==> config.mk <==
export PLATFORM = asap7
export DESIGN_NAME = z80_bus_master
export DESIGN_NICKNAME = d
export VERILOG_FILES = /design/src/rtl/z80_bus_master.sv
export SDC_FILE = /design/constraint.sdc
export NUM_CORES = 1
export LEC_CHECK = 0
export BUFFER_PORTS_ARGS = -buffer_cell BUFx4_ASAP7_75t_R
export CAP_MARGIN = 0
export CELL_PAD_IN_SITES_DETAIL_PLACEMENT = 0
export CELL_PAD_IN_SITES_GLOBAL_PLACEMENT = 2
export CORE_ASPECT_RATIO = 1.2
export CORE_MARGIN = 2
export CORE_UTILIZATION = 33
export CORNER = BC
export DETAILED_ROUTE_END_ITERATION = 10
export PLACE_DENSITY = 0.83
export SETUP_SLACK_MARGIN = 50.0
export SLEW_MARGIN = 20
export SYNTH_ARGS = -nofsm -noshare
export SYNTH_HDL_FRONTEND = slang
export SYNTH_SLANG_ARGS = --single-unit
export TNS_END_PERCENT = 1
==> constraint.sdc <==
# times in ps, capacitances in fF
create_clock -name CLK_24MHz -period 253 [get_ports CLK_24MHz]
set_clock_uncertainty 15 [all_clocks]
set_input_delay 25.3 -clock CLK_24MHz [delete_from_list [all_inputs] [get_ports CLK_24MHz]]
set_output_delay 25.3 -clock CLK_24MHz [all_outputs]
set_load 0.5 [all_outputs]
==> src/rtl/z80_bus_master.sv <==
// z80_bus_master: turns a valid/ready command into Z80 memory or I/O bus cycles
// (T1, T2, TW, T3), each T-state split into an H and an L phase of HALF_DIV clocks.
// Optional feature macro: Z80M_WAIT_TIMEOUT_EN aborts a cycle after WAIT_MAX
// consecutive wait states and flags rsp_err.
module z80_bus_master #(
  parameter int unsigned HALF_DIV = 3,
  parameter int unsigned WAIT_MAX = 255
) (
  input  logic        CLK_24MHz,
  input  logic        RES,
  input  logic        cmd_valid,
  output logic        cmd_ready,
  input  logic        cmd_io,
  input  logic        cmd_wr,
  input  logic [15:0] cmd_addr,
  input  logic [7:0]  cmd_data,
  output logic        rsp_valid,
  output logic [7:0]  rsp_data,
  output logic        rsp_err,
  output logic [15:0] A,
  output logic [7:0]  D_out,
  output logic        D_oe,
  input  logic [7:0]  D_in,
  output logic        MREQ,
  output logic        IORQ,
  output logic        RD,
  output logic        WR,
  output logic        M1,
  input  logic        WAIT,
  output logic        CLK_OUT
);

  if (HALF_DIV < 1 || HALF_DIV > 15 || WAIT_MAX < 1) begin : g_param_check
    $error("z80_bus_master: HALF_DIV must be 1..15 and WAIT_MAX at least 1");
  end

  typedef enum logic [2:0] {StIdle, StT1, StT2, StTw, StT3} state_e;

  localparam logic [3:0] CntLast = 4'(HALF_DIV - 1);

  state_e      state_q, state_d;
  logic        phl_q, phl_d;      // 0 = H phase, 1 = L phase
  logic [3:0]  cnt_q, cnt_d;
  logic        io_q, io_d;
  logic        wr_q, wr_d;
  logic [15:0] a_q, a_d;
  logic [7:0]  dout_q, dout_d;
  logic        doe_q, doe_d;
  logic        wait_q, wait_d;    // last sampled WAIT, decides TW vs T3
  logic [7:0]  rdata_q, rdata_d;
  logic        rvalid_q, rvalid_d;
  logic        half_end;

`ifdef Z80M_WAIT_TIMEOUT_EN
  localparam int unsigned WcW = $clog2(WAIT_MAX + 1);
  logic [WcW-1:0] wcnt_q, wcnt_d;
  logic           to_q, to_d;
  logic           rerr_q, rerr_d;
`endif

  // State and datapath registers, async active-low reset
  always_ff @(posedge CLK_24MHz or negedge RES) begin
    if (!RES) begin
      state_q  <= StIdle;
      phl_q    <= 1'b0;
      cnt_q    <= '0;
      io_q     <= 1'b0;
      wr_q     <= 1'b0;
      a_q      <= '0;
      dout_q   <= '0;
      doe_q    <= 1'b0;
      wait_q   <= 1'b1;
      rdata_q  <= '0;
      rvalid_q <= 1'b0;
`ifdef Z80M_WAIT_TIMEOUT_EN
      wcnt_q   <= '0;
      to_q     <= 1'b0;
      rerr_q   <= 1'b0;
`endif
    end else begin
      state_q  <= state_d;
      phl_q    <= phl_d;
      cnt_q    <= cnt_d;
      io_q     <= io_d;
      wr_q     <= wr_d;
      a_q      <= a_d;
      dout_q   <= dout_d;
      doe_q    <= doe_d;
      wait_q   <= wait_d;
      rdata_q  <= rdata_d;
      rvalid_q <= rvalid_d;
`ifdef Z80M_WAIT_TIMEOUT_EN
      wcnt_q   <= wcnt_d;
      to_q     <= to_d;
      rerr_q   <= rerr_d;
`endif
    end
  end

  // Next-state: phase counter, T-state sequencing, wait sampling, data capture
  always_comb begin
    state_d  = state_q;
    phl_d    = phl_q;
    cnt_d    = cnt_q + 4'd1;
    io_d     = io_q;
    wr_d     = wr_q;
    a_d      = a_q;
    dout_d   = dout_q;
    doe_d    = doe_q;
    wait_d   = wait_q;
    rdata_d  = rdata_q;
    rvalid_d = 1'b0;
`ifdef Z80M_WAIT_TIMEOUT_EN
    wcnt_d   = wcnt_q;
    to_d     = to_q;
    rerr_d   = 1'b0;
`endif
    half_end = (cnt_q == CntLast);
    if (half_end) begin
      cnt_d = '0;
      phl_d = ~phl_q;
    end

    unique case (state_q)
      StIdle: begin
        if (cmd_valid) begin
          state_d = StT1;
          phl_d   = 1'b0;
          cnt_d   = '0;
          io_d    = cmd_io;
          wr_d    = cmd_wr;
          a_d     = cmd_addr;
          if (cmd_wr) begin
            dout_d = cmd_data;
            doe_d  = 1'b1;
          end
`ifdef Z80M_WAIT_TIMEOUT_EN
          wcnt_d = '0;
          to_d   = 1'b0;
`endif
        end
      end
      StT1: begin
        if (half_end && phl_q) state_d = StT2;
      end
      StT2: begin
        // Memory cycles sample WAIT entering T2L; I/O always takes one TW
        if (half_end && !phl_q && !io_q) wait_d = WAIT;
        if (half_end && phl_q) state_d = (io_q || !wait_q) ? StTw : StT3;
      end
      StTw: begin
        if (half_end && !phl_q) begin
          wait_d = WAIT;
`ifdef Z80M_WAIT_TIMEOUT_EN
          if (!WAIT) wcnt_d = wcnt_q + 1'b1;
`endif
        end
        if (half_end && phl_q) begin
          if (wait_q) state_d = StT3;
`ifdef Z80M_WAIT_TIMEOUT_EN
          if (!wait_q && (wcnt_q >= WcW'(WAIT_MAX))) begin
            state_d = StT3;
            to_d    = 1'b1;
          end
`endif
        end
      end
      StT3: begin
        if (half_end && phl_q) begin
          state_d  = StIdle;
          doe_d    = 1'b0;
          rvalid_d = 1'b1;
`ifdef Z80M_WAIT_TIMEOUT_EN
          rerr_d   = to_q;
`endif
        end
      end
      default: state_d = StIdle;
    endcase

    // Read data is captured on the edge that enters T3H
    if ((state_q == StT2 || state_q == StTw) && state_d == StT3 && !wr_q) rdata_d = D_in;
  end

  // Outputs: strobe windows decoded from state and phase
  always_comb begin
    logic mem_win, io_win, wr_win;
    mem_win   = (state_q == StT1 && phl_q) || state_q == StT2 || state_q == StTw ||
                (state_q == StT3 && !phl_q);
    io_win    = state_q == StT2 || state_q == StTw || (state_q == StT3 && !phl_q);
    wr_win    = (state_q == StT2 && phl_q) || state_q == StTw || (state_q == StT3 && !phl_q);
    MREQ      = ~(!io_q && mem_win);
    IORQ      = ~(io_q && io_win);
    RD        = ~(!wr_q && (io_q ? io_win : mem_win));
    WR        = ~(wr_q && (io_q ? io_win : wr_win));
    M1        = 1'b1;
    CLK_OUT   = ~phl_q;
    cmd_ready = (state_q == StIdle);
    A         = a_q;
    D_out     = dout_q;
    D_oe      = doe_q;
    rsp_valid = rvalid_q;
    rsp_data  = rdata_q;
`ifdef Z80M_WAIT_TIMEOUT_EN
    rsp_err   = rerr_q;
`else
    rsp_err   = 1'b0;
`endif
  end

endmodule

After elaboration in Yosys (flattened, before gate mapping). Cells that the tools add are included. W data, S select, Z words.

Output and inout port bits: 42. Memories: 0. Memory bits (writable): 0. Bits in read-only memories: 0. Bits in latches: 0. Flip-flop bits (word level): 45.

Reduce and logical (&&, ||, !) cells: 31. Equality and inequality tests: 11. Add/sub/neg operators: 1. Shift-type cells: 0. Multiply operators: 0. Bitwise logic cells: 5. Divide/modulo/power cells: 0. Mux-type cells: 25. Magnitude comparators: 0.

Operator list (number): $mux W3 (7); $pmux W3 S5 (1); $logic_and A1 B1 Y1 (12); $mux W1 (12); $mux W4 (3); $logic_or A1 B1 Y1 (8); $ne A2 B2 Y1 const B (4); $eq A3 B2 Y1 const B (2); $eq A3 B3 Y1 const B (2); $reduce_and A3 Y1 (2); $not A1 Y1 (5); $add A4 B1 Y4 const B (1); $eq A4 B2 Y1 const B (1); $logic_not A1 Y1 (4); $pmux W1 S2 (2); $reduce_and A4 Y1 (1); $reduce_bool A2 Y1 (2); $eq A3 B1 Y1 const B (1); $logic_not A3 Y1 (1); $ne A2 B1 Y1 const B (1); $reduce_and A2 Y1 (1).

Longest topological paths before layout. Gate-level depths: netlist of the first run.

Depth in word-level cells: 8. Mapped depth: 7.

Worst setup path after synthesis of the first run. No wires, ideal clock.

Kind: register -> register. Start: register cnt_q[0]. End: register rdata_q[0], in the netlist rsp_data[0]. Buffers on the path: 1. Arrival: 155.7 ps. Cell stages (with the launch flop): 6. Data required time: 223.0 ps. Path slack: 67.2 ps. Cell sequence: DFFASRHQNx1 -> INVx2 -> OR5x1 -> OR4x1 -> BUFx6f -> AOI21x1.

Longest elaborated chain between the ends: 7. Elaborated cells on any way between the ends: 10. Those cells by class: eq/ne: 2; mux: 5; reduce/logical: 3.

Ends and longest elaborated chain: start, declared (RTL line 43) `logic [3:0] cnt_q, cnt_d;`; start signal, assigned (RTL line 83) `cnt_q <= cnt_d;`; $eq A4 B2 Y1 * (RTL line 118) `half_end = (cnt_q == CntLast);`; $logic_and A1 B1 Y1 *; $mux W3, on equally long branches; $pmux W3 S5 * (RTL line 124) `unique case (state_q)`; $eq A3 B3 Y1 * (RTL line 182) `if ((state_q == StT2 || state_q == StTw) && state_d == StT3 && !wr_q) rdata_d = D_in;`; $logic_and A1 B1 Y1 * (2 in a row) (RTL line 182); end signal, assigned (RTL line 90) `rdata_q <= rdata_d;`; end, declared (RTL line 50) `logic [7:0] rdata_q, rdata_d;`.

Every way passes the cells marked *; elsewhere a longest branch is shown, timed or not. A chain may end at the register's enable or synchronous reset.

Final worst setup path of the first run.
Start: register state_q[1]. End: register dout_q[6], in the netlist D_out[6].

Longest elaborated chain between the ends: 2.

Ends and longest elaborated chain: start, declared (RTL line 41) `state_e state_q, state_d;`; start signal, assigned (RTL line 64) `state_q <= StIdle;`; start signal, assigned (RTL line 81) `state_q <= state_d;`; $logic_not A3 Y1 (RTL line 124); $reduce_and A3 Y1 (no line); end signal, assigned (RTL line 87) `dout_q <= dout_d;`; end, declared (RTL line 47) `logic [7:0] dout_q, dout_d;`.

Every way passes these cells.

==> results of run 1 <==
kinds of logic after synthesis:
logic type,synth area share
XOR/XNOR,0.00975
AND/OR/NAND/NOR,0.190
AO/OA/AOI/OAI,0.159
buffers and inverters,0.120
other,0.00266
flip-flops,0.519
registers in the layout, summed over array words and instances (netlist names):
| signal | cells |
|---|---|
| cnt_q | 4 |
| wr_q | 1 |
| phl_q | 1 |
| wait_q | 1 |
| state_q | 3 |
| io_q | 1 |
| rsp_valid | 1 |
| D_oe | 1 |
| A | 16 |
| rsp_data | 8 |
| D_out | 8 |
power by group through the flow:
stage               combinational (mW)  clock [mW]  sequential [mW]
floorplan                        0.416           0            0.510
global placement                 0.638           0            0.526
detailed placement               0.641           0            0.525
CTS                              0.704       0.128            0.512
global route                     0.744       0.134            0.520
finish                           0.703       0.124            0.511
final timing paths:
check | slack (ps) | endpoint | startpoint
worst max-delay path | 36 | D_out[6] | state_q[1]
worst min-delay path | 1 | rsp_data[1] | D_in[1]
worst max register to register | 36 | D_out[6] | state_q[1]
worst min register to register | 25 | rsp_data[0] | rsp_data[0]
max in group asynchronous | 147 | state_q[1] | RES
min in group asynchronous | 13 | wait_q | RES
area by class of cell:
| class | count | area, um^2 |
|---|---|---|
| Tap cell | 78 | 2.27 |
| Sequential cell | 45 | 17.1 |
| Fill cell | 532 | 45.2 |
| Clock inverter | 1 | 0.0875 |
| Inverter | 52 | 2.32 |
| Timing Repair Buffer | 147 | 13.5 |
| Clock buffer | 7 | 0.510 |
| Tie cell | 47 | 2.06 |
| Multi-Input combinational cell | 118 | 12.0 |
Yosys cell counts (all sizes together):
cell / instances
OA21: 7
AND2: 4
TIELO: 1
OR2: 1
NOR2: 21
AND5: 1
AO21: 34
NAND3: 1
OR5: 1
DFFASRHQN: 45
OR4: 1
TIEHI: 1
AND4: 12
NAND2: 5
OA211: 1
BUF: 13
OAI21: 2
OR3: 2
XNOR2: 1
AND3: 14
AOI21: 9
INV: 52
XOR2: 1
critical path, delay by kind of cell (launching register included):
| kind | cells | cell delay [ps] |
|---|---|---|
| buffers and inverters | 2 | 40 |
| AND/OR/NAND/NOR | 3 | 69 |
| AO/OA/AOI/OAI | 1 | 12 |
| flip-flops | 1 | 56 |
metrics by stage:
| step | total power, mW | instances |
|---|---|---|
| final | 1.34 | 495 |
| after global routing | 1.40 | 495 |
| after CTS | 1.34 | 489 |
| after detailed placement | 1.17 | 421 |
| after global placement | 1.16 | 421 |
| after floorplan | 0.926 | 275 |
timing repair:
| action | 4_1_cts | 5_1_grt |
|---|---|---|
| gates resized for setup | 11 | 1 |
| setup endpoints to repair | 26 | 26 |
| pin swaps | 6 | 2 |
| endpoints found under the hold margin | 71 | 5 |
| setup buffers | 9 | 1 |
| hold buffers | 51 | 5 |
metal layers:
layer,GRT usage,routed length (um),vias to the layer above
M3,0.0961,370,144
M7,0,0,-
M1,-,-,1050
M2,0.104,298,1413
M5,0.0209,50,0
M6,0,0,0
M4,0.0225,71,47
==> impl_metrics.csv, run 1 <==
group,metric,value,unit
pwr,swShare,0.331,
global_route,grt_pass1_wl,1280,um
final_layout,layout_common_cells,"73 x BUFx4, 63 x BUFx2, 49 x INVx1, 46 x TIEHIx1, 45 x DFFASRHQNx1",
cts,cts_tree,"done",
worst_setup_path,cp-end-kind,"flop",
final_layout,diodes,0,
place,placedInstanceArea,43.7,um^2
pwr,p_clk_frac,0.093,
detailed_routing,drt-pass1-iter-count,2,
synthesis,synth_area_leaders,"DFFASRHQNx1 52%, INVx1 6.8%, AO21x1 6.4%, NOR2x1 5.6%, AND4x1 3.7%",
synthesis,synth_area_per_cell,0.143,um^2
global_route,grt_usage,0.0497,
worst_setup_path,crit_chain,"BUFx3, AND3x4, AND2x6, BUFx12f, AND3x1, AO21x1",
pwr,pwr_density_cell,26900,mW/mm^2
detailed_routing,wire_per_inst,1.59,um
pwr,peakVddDrop,6.32,mV
final_layout,layout.nets,454,
place,post-place-ws,47.6,ps
status,status,"complete, no violations",
cts,clockRootBuffer,"BUFx2",
sta,drv_slew,0,
flow_run,drv_cap,0,
die,die_y,14.9,um
global_route,grt_pass1_vias,2574,
synthesis,synth_area,32.9,um^2
die,start_util,0.346,
sta,worstMarginPinSlew,143,ps
sta,setup_viol,0,
die,io_pins,80,
min_path,hold_class,"primary input to flop",
detailed_routing,wirelength,789,um
sta,max_clock_freq,4610,MHz
sta,hold_slack,1.23,ps
synthesis,syn_inst,230,
place,place.gp.congestion,0.510,
detailed_routing,ant_nets,0,
global_route,overflow,0,
cts,clock_sinks,45,
worst_setup_path,path_class,"flop to flop",
synthesis,synth.distinct_cells,31,
sta,max_slew_margin,0.552,
sta,finalHoldViolations,0,
die,core_area,95.0,um^2
place,place_hpwl,582,um
synthesis,synth_largest_area_cell,"DFFASRHQNx1",
synthesis,synth_seq_cells,45,
pwr,cellLeakagePower,26.7,nW
synthesis,synth_seq_area_share,0.519,
die,die_w,13.1,um
cts,clock_latency,40,ps
final_layout,area_delta_synth_final,51.3,%
cts,cts_buffers,5,
die,die-area,196,um^2
worst_setup_path,crit_slowest_cell,"DFFASRHQNx1",
synthesis,yosysTopAreaCellShare,0.519,
worst_setup_path,arrival,230,ps
detailed_routing,drc,0,
global_route,grt_max_degree,45,
cts,path_clk_slew,29,ps
sta,tns,0,ps
sta,finalCriticalPeriod,217,ps
final_layout,drive_above_1_share,0.451,
worst_setup_path,critical_path.max_fanout,30,
final_layout,final_cell_area,49.8,um^2
synthesis,synth-warning-count,1,
detailed_routing,vias,2654,
worst_setup_path,critPathMaxStageDelay,56,ps
pwr,intPower,0.895,mW
min_path,hold_depth,4,
detailed_routing,avgViaCountPerCell,5.36,
pwr,p_seq_frac,0.382,
worst_setup_path,start_kind,"flop",
pwr,combPwrFrac,0.526,
die,std_cell_rows,39,
detailed_routing,drt_iter0_markers,33,
cts,htreeDepth,2,
sta,fin_crit_sh,0.858,
final_layout,post-route-util,0.524,
cts,cts_max_path_buffers,2,
final_layout,layout_commonest_cell,"BUFx4",
worst_setup_path,r2r_cells,6,
sta,worst_slack,36.0,ps
sta,rsz0062_at_grt,"yes",
pwr,p_sw,0.443,mW
place,io_buffers,77,
worst_setup_path,cp.required,266,ps
Power figures use the tool's default switching activity.
==> run 2, diff against run 1 <==
--- a/config.mk
+++ b/config.mk
@@ -6,7 +6,7 @@
 export NUM_CORES = 1
 export LEC_CHECK = 0
 export BUFFER_PORTS_ARGS = -buffer_cell BUFx4_ASAP7_75t_R
-export CAP_MARGIN = 0
+export CAP_MARGIN = 5
 export CELL_PAD_IN_SITES_DETAIL_PLACEMENT = 0
 export CELL_PAD_IN_SITES_GLOBAL_PLACEMENT = 2
 export CORE_ASPECT_RATIO = 1.2
==> constraint.sdc (replaced) <==
# times in ps, capacitances in fF
create_clock -name CLK_24MHz -period 242 [get_ports CLK_24MHz]
set_clock_uncertainty 15 [all_clocks]
set_input_delay 24.2 -clock CLK_24MHz [delete_from_list [all_inputs] [get_ports CLK_24MHz]]
set_output_delay 24.2 -clock CLK_24MHz [all_outputs]
set_load 0.5 [all_outputs]
==> run 2 against run 1 <==
Net effect:
- final cell count decreased by 0.40%
- sequential power increased by 4.1%
- sequential cell count unchanged
- highest routed layer unchanged
- combinational power increased by 4.0%
==> impl_metrics.csv, run 2 (synthesis gave the netlist of run 1 again) <==
group,metric,value,unit
status,status,"complete, no violations",
cts,clockRootBuffer,"BUFx2",
cts,clock_latency,40,ps
worst_setup_path,r2r_end,"D_out[1]",
worst_setup_path,critPathTopFamily,"simple AND/OR/NAND/NOR gates",
die,std_cell_rows,39,
worst_setup_path,cp-end-kind,"flop",
worst_setup_path,arrival,229,ps
final_layout,layout.nets,454,
die,core_area,95.0,um^2
sta,rsz0062_at_grt,"yes",
global_route,grt_max_degree,45,
global_route,grt_usage,0.0493,
cts,path_clk_slew,28,ps
sta,max_slew_margin,0.466,
pwr,finalPower,1.40,mW
cts,cts_tree,"done",
die,die_w,13.1,um
global_route,overflow,0,
sta,worstMarginPinSlew,171,ps
worst_setup_path,cp_num_cells,6,
place,io_buffers,77,
detailed_routing,wire_per_inst,1.59,um
cts,cts_buffers,5,
final_layout,drive_above_1_share,0.446,
detailed_routing,wirelength,786,um
worst_setup_path,cp.required,254,ps
sta,max_clock_freq,4610,MHz
pwr,cellLeakagePower,26.5,nW
worst_setup_path,crit_chain,"BUFx3, AND3x4, AND2x4, BUFx6f, AND3x1, AO21x1",
worst_setup_path,critical_path.max_fanout,23,
pwr,pwr_density_cell,28400,mW/mm^2
worst_setup_path,r2r-start,"state_q[1]",
place,place_hpwl,577,um
worst_setup_path,path_class,"flop to flop",
final_layout,diodes,0,
die,die_y,14.9,um
worst_setup_path,critPathMaxStageDelay,58,ps
sta,drv_slew,0,
min_path,worstHoldStart,"D_in[1]",
detailed_routing,vias,2594,
detailed_routing,avgViaCountPerCell,5.26,
final_layout,layout_commonest_cell,"BUFx4",
detailed_routing,drc,0,
global_route,grt_pass1_wl,1260,um
sta,setup_viol,0,
global_route,grt_pass1_vias,2415,
final_layout,largest_reg_flops,16,
die,io_pins,80,
place,place.gp.congestion,0.517,
detailed_routing,drt_iter0_markers,72,
cts,cts_max_path_buffers,2,
final_layout,area_delta_synth_final,50.5,%
flow_run,drv_cap,0,
cts,clock_sinks,45,
min_path,hold_class,"primary input to flop",
die,start_util,0.346,
worst_setup_path,regToRegSetupSlack,25,ps
die,die-area,196,um^2
min_path,hold_path_end,"rsp_data[1]",
sta,fin_crit_sh,0.897,
sta,finalCriticalPeriod,217,ps
final_layout,fillCellCount,530,
worst_setup_path,r2r_cells,6,
worst_setup_path,crit_buf_inv,2,
cts,htreeDepth,2,
detailed_routing,drt-pass1-iter-count,3,
worst_setup_path,crit_slowest_cell,"DFFASRHQNx1",
pwr,peakVddDrop,6.49,mV
detailed_routing,ant_nets,0,
worst_setup_path,start_kind,"flop",
sta,finalHoldViolations,0,
final_layout,layout_common_cells,"75 x BUFx4, 59 x BUFx2, 49 x INVx1, 46 x TIEHIx1, 45 x DFFASRHQNx1",
sta,tns,0,ps
min_path,hold_depth,4,
## run 2: changes by cell type in the layout (fill, tap and decap cells not counted)
cell and delta:
AND2x4 +1, AND2x6 -1, BUFx12 +1, BUFx12f -1, BUFx2 -4, BUFx3 +3
BUFx4 +2, BUFx4f -2, INVx4 -1, NAND2x1 +1, NAND2x2 -1
## run 2: per-stage QoR
| step | util | hold WS (ps) | instance area [um^2] | instances | worst slack [ps] |
|---|---|---|---|---|---|
| after floorplan | - | -16.6 | 34.9 | 275 | 56.2 |
| after global placement | 0.461 | 24.2 | 43.8 | 422 | 40.2 |
| after detailed placement | 0.461 | 24.7 | 43.8 | 422 | 38.4 |
| after CTS | 0.517 | 0.566 | 49.1 | 488 | 25.9 |
| after global routing | 0.521 | 0.422 | 49.5 | 493 | 21.0 |
| final | 0.521 | 0.998 | 49.5 | 493 | 25.0 |
## run 2: where the power goes
| part | internal, mW | switching, mW | leakage (nW) |
|---|---|---|---|
| sequential | 0.441 | 0.0914 | 5.28 |
| combinational | 0.451 | 0.280 | 20.7 |
| clock | 0.0562 | 0.0849 | 0.446 |
## run 2: worst max-delay path by stage
stage | start | endpoint | slack (ps)
after floorplan | cnt_q[0] | rsp_data[0] | 56
after CTS | state_q[1] | RD | 26
after global placement | cnt_q[0] | rsp_data[6] | 40
final | state_q[1] | D_out[1] | 25
after global routing | state_q[1] | RD | 21
after detailed placement | cnt_q[0] | rsp_data[7] | 38
## run 2: worst register-to-register path, delay by kind of cell, from the launching register on
family,cells,stage delay [ps]
and+or+nand+nor,3,68
AOI/OAI and AO/OA,1,12
DFF,1,58
buffers and inverters,2,52
## run 2: timing repair
action,4_1_cts,5_1_grt
hold endpoints to repair,72,3
endpoints found under the setup margin,31,36
hold buffers,51,3
gates resized for setup,8,0
setup buffers,9,2
pin swaps,3,1
## run 2: layer usage
layer	GRT usage	vias up	wire, um
M7	0	-	0
M6	0	0	0
M5	0.0211	0	49
M4	0.0223	47	74
M3	0.0928	139	365
M2	0.106	1360	295
M1	-	1048	-
## run 2: cell type report
cell class | count | area, um^2 | area share
tap | 78 | 2.27 | 0.0459
multi-input combinational | 118 | 11.9 | 0.241
timing repair buffer | 147 | 13.3 | 0.268
tie | 47 | 2.06 | 0.0415
sequential | 45 | 17.1 | 0.345
inverter | 52 | 2.32 | 0.0468
clock buffer | 6 | 0.598 | 0.0121
==> run 3, diff against run 2 <==
--- a/config.mk
+++ b/config.mk
@@ -15,7 +15,6 @@
 export CORNER = BC
 export DETAILED_ROUTE_END_ITERATION = 10
 export PLACE_DENSITY = 0.83
-export SETUP_SLACK_MARGIN = 50.0
 export SLEW_MARGIN = 20
 export SYNTH_ARGS = -nofsm -noshare
 export SYNTH_HDL_FRONTEND = slang
==> run 3 against run 2 <==
Net effect:
- non-clock buffer count down 5
- sequential cell count unchanged
- final cell count down 1.0%
- largest cell class unchanged
- utilization down 0.77 points
- sequential power up 2%
- register-to-register slack worse by 8 ps
- count of clock-buffer cells in the layout unchanged
- sequential share of layout area up 0.52 points
- critical endpoint is now WR
- via count down 0.15%
==> impl_metrics.csv, run 3 (synthesis gave the netlist of run 1 again) <==
group,metric,value,unit
worst_setup_path,critical_path.max_fanout,9,
global_route,grt_max_degree,45,
pwr,combPwrFrac,0.500,
cts,cts_max_path_buffers,2,
detailed_routing,dr_wl_m3,357,um
pwr,swShare,0.326,
place,place_hpwl,577,um
sta,finalCriticalPeriod,233,ps
worst_setup_path,cp.required,203,ps
final_layout,area_delta_synth_final,48.3,%
detailed_routing,wl_m2,295,um
place,io_buffers,77,
final_layout,layout_common_cells,"77 x BUFx4, 65 x BUFx2, 50 x INVx1, 46 x TIEHIx1, 45 x DFFASRHQNx1",
sta,max_clock_freq,4290,MHz
pwr,p_sw,0.445,mW
sta,rsz0062_at_grt,"no",
sta,setup_viol,0,
sta,worst_slack,8.68,ps
detailed_routing,avgViaCountPerCell,5.31,
global_route,grt_pass1_vias,2449,
min_path,hold_class,"primary input to flop",
worst_setup_path,critPathLaunch,"state_q[2]",
die,die_y,14.9,um
die,std_cell_rows,39,
detailed_routing,drt_iter0_markers,64,
die,core_area,95.0,um^2
sta,max_slew_margin,0.462,
worst_setup_path,crit_chain,"BUFx3, INVx1, AND3x2, NAND2x1, AO21x1, BUFx4",
final_layout,largest_reg_flops,16,
die,die_w,13.1,um
final_layout,fillCellCount,530,
flow_run,drv_cap,0,
detailed_routing,vias,2590,
sta,fin_crit_sh,0.964,
detailed_routing,drc,0,
worst_setup_path,cp-end-kind,"output port",
global_route,grt_usage,0.0490,
cts,cts_setup_buffers,0,
cts,cts_tree,"done",
worst_setup_path,crit_slowest_cell,"DFFASRHQNx1",
pwr,pwr_density_cell,28000,mW/mm^2
sta,worstMarginPinSlew,172,ps
pwr,p_clk_frac,0.103,
pwr,p_seq_frac,0.397,
worst_setup_path,critPathTopFamily,"buffers and inverters",
final_layout,drive_above_1_share,0.437,
worst_setup_path,path_class,"flop to output port",
global_route,grt_pass1_wl,1260,um
die,die-area,196,um^2
worst_setup_path,start_kind,"flop",
global_route,overflow,0,
cts,clockRootBuffer,"BUFx2",
detailed_routing,drt-pass1-iter-count,3,
die,start_util,0.346,
sta,tns,0,ps
final_layout,diodes,0,
detailed_routing,wire_per_inst,1.59,um
worst_setup_path,r2r-start,"state_q[1]",
die,io_pins,80,
status,status,"complete, no violations",
min_path,worstHoldStart,"D_in[1]",
detailed_routing,wirelength,777,um
pwr,peakVddDrop,6.88,mV
pwr,cellLeakagePower,25.7,nW
worst_setup_path,critPathMaxStageDelay,50,ps
sta,drv_slew,0,
cts,htreeDepth,2,
pwr,intPower,0.919,mW
sta,finalHoldViolations,0,
cts,path_clk_slew,28,ps
worst_setup_path,crit_buf_inv,3,
cts,clock_sinks,45,
worst_setup_path,arrival,194,ps
detailed_routing,m4_length,72,um
detailed_routing,ant_nets,0,
pwr,finalPower,1.36,mW
final_layout,layout.nets,449,
place,post-place-ws,38.4,ps
cts,clock_latency,40,ps
place,place.gp.congestion,0.517,
cts,cts_buffers,5,
final_layout,layout_commonest_cell,"BUFx4",
final_layout,post-route-util,0.514,
[run 3: cell types whose count changed in the layout (fill, tap and decap cells not counted), sizes merged]
cell	change
BUF	-5
[run 3: worst paths after layout]
kind | endpoint | slack (ps) | cells after the start
max in group asynchronous | A[14] | 128 | 5
setup reg to reg | D_out[3] | 17 | 6
hold reg to reg | rsp_data[1] | 25 | 1
min in group asynchronous | wait_q | 10 | 5
hold / removal | rsp_data[1] | 0.9 | 4
setup / recovery | WR | 9 | 6
[run 3: layer usage]
metal	up-vias	GRT usage	share of wire
M1	1038	-	-
M2	1365	0.105	0.38
M3	140	0.0913	0.46
M4	47	0.0222	0.093
M5	0	0.0221	0.067
M6	0	0	0
M7	-	0	0
[run 3: power by group through the flow]
stage          clock [mW]  sequential [mW]  combinational [mW]
2_1_floorplan           0            0.533               0.435
3_3_place_gp            0            0.550               0.666
3_5_place_dp            0            0.550               0.668
4_1_cts             0.145            0.542               0.690
5_1_grt             0.150            0.551               0.723
6_report            0.141            0.542               0.682
[run 3: cell type report]
cell class              count  area (um^2)  share of cell area
clock buffers               6        0.598              0.0123
inverters                  52         2.30              0.0472
multi-input cells         118         11.8               0.242
flip-flops and latches     45         17.1               0.350
well taps                  78         2.27              0.0466
tie cells                  47         2.06              0.0422
repair buffers            142         12.7               0.260
[run 3: repair_timing]
item / in CTS / in global routing
endpoints found under the hold margin: 72 / 3
hold buffers: 57 / 3
gates resized for setup: 0 / 2
setup endpoints to repair: 0 / 3
[run 3: metrics by stage]
step	cell area [um^2]	hold WS, ps	instances
finish	48.8	0.894	488
global route	48.8	0.422	488
CTS	48.5	0.566	485
detailed placement	43.8	24.7	422
global placement	43.8	24.2	422
floorplan	34.9	-16.6	275
[run 3: tightest hold or removal path: stages]
cell	delay, ps
BUFx4	15
INVx1	5
AND4x1	19
AOI21x1	6
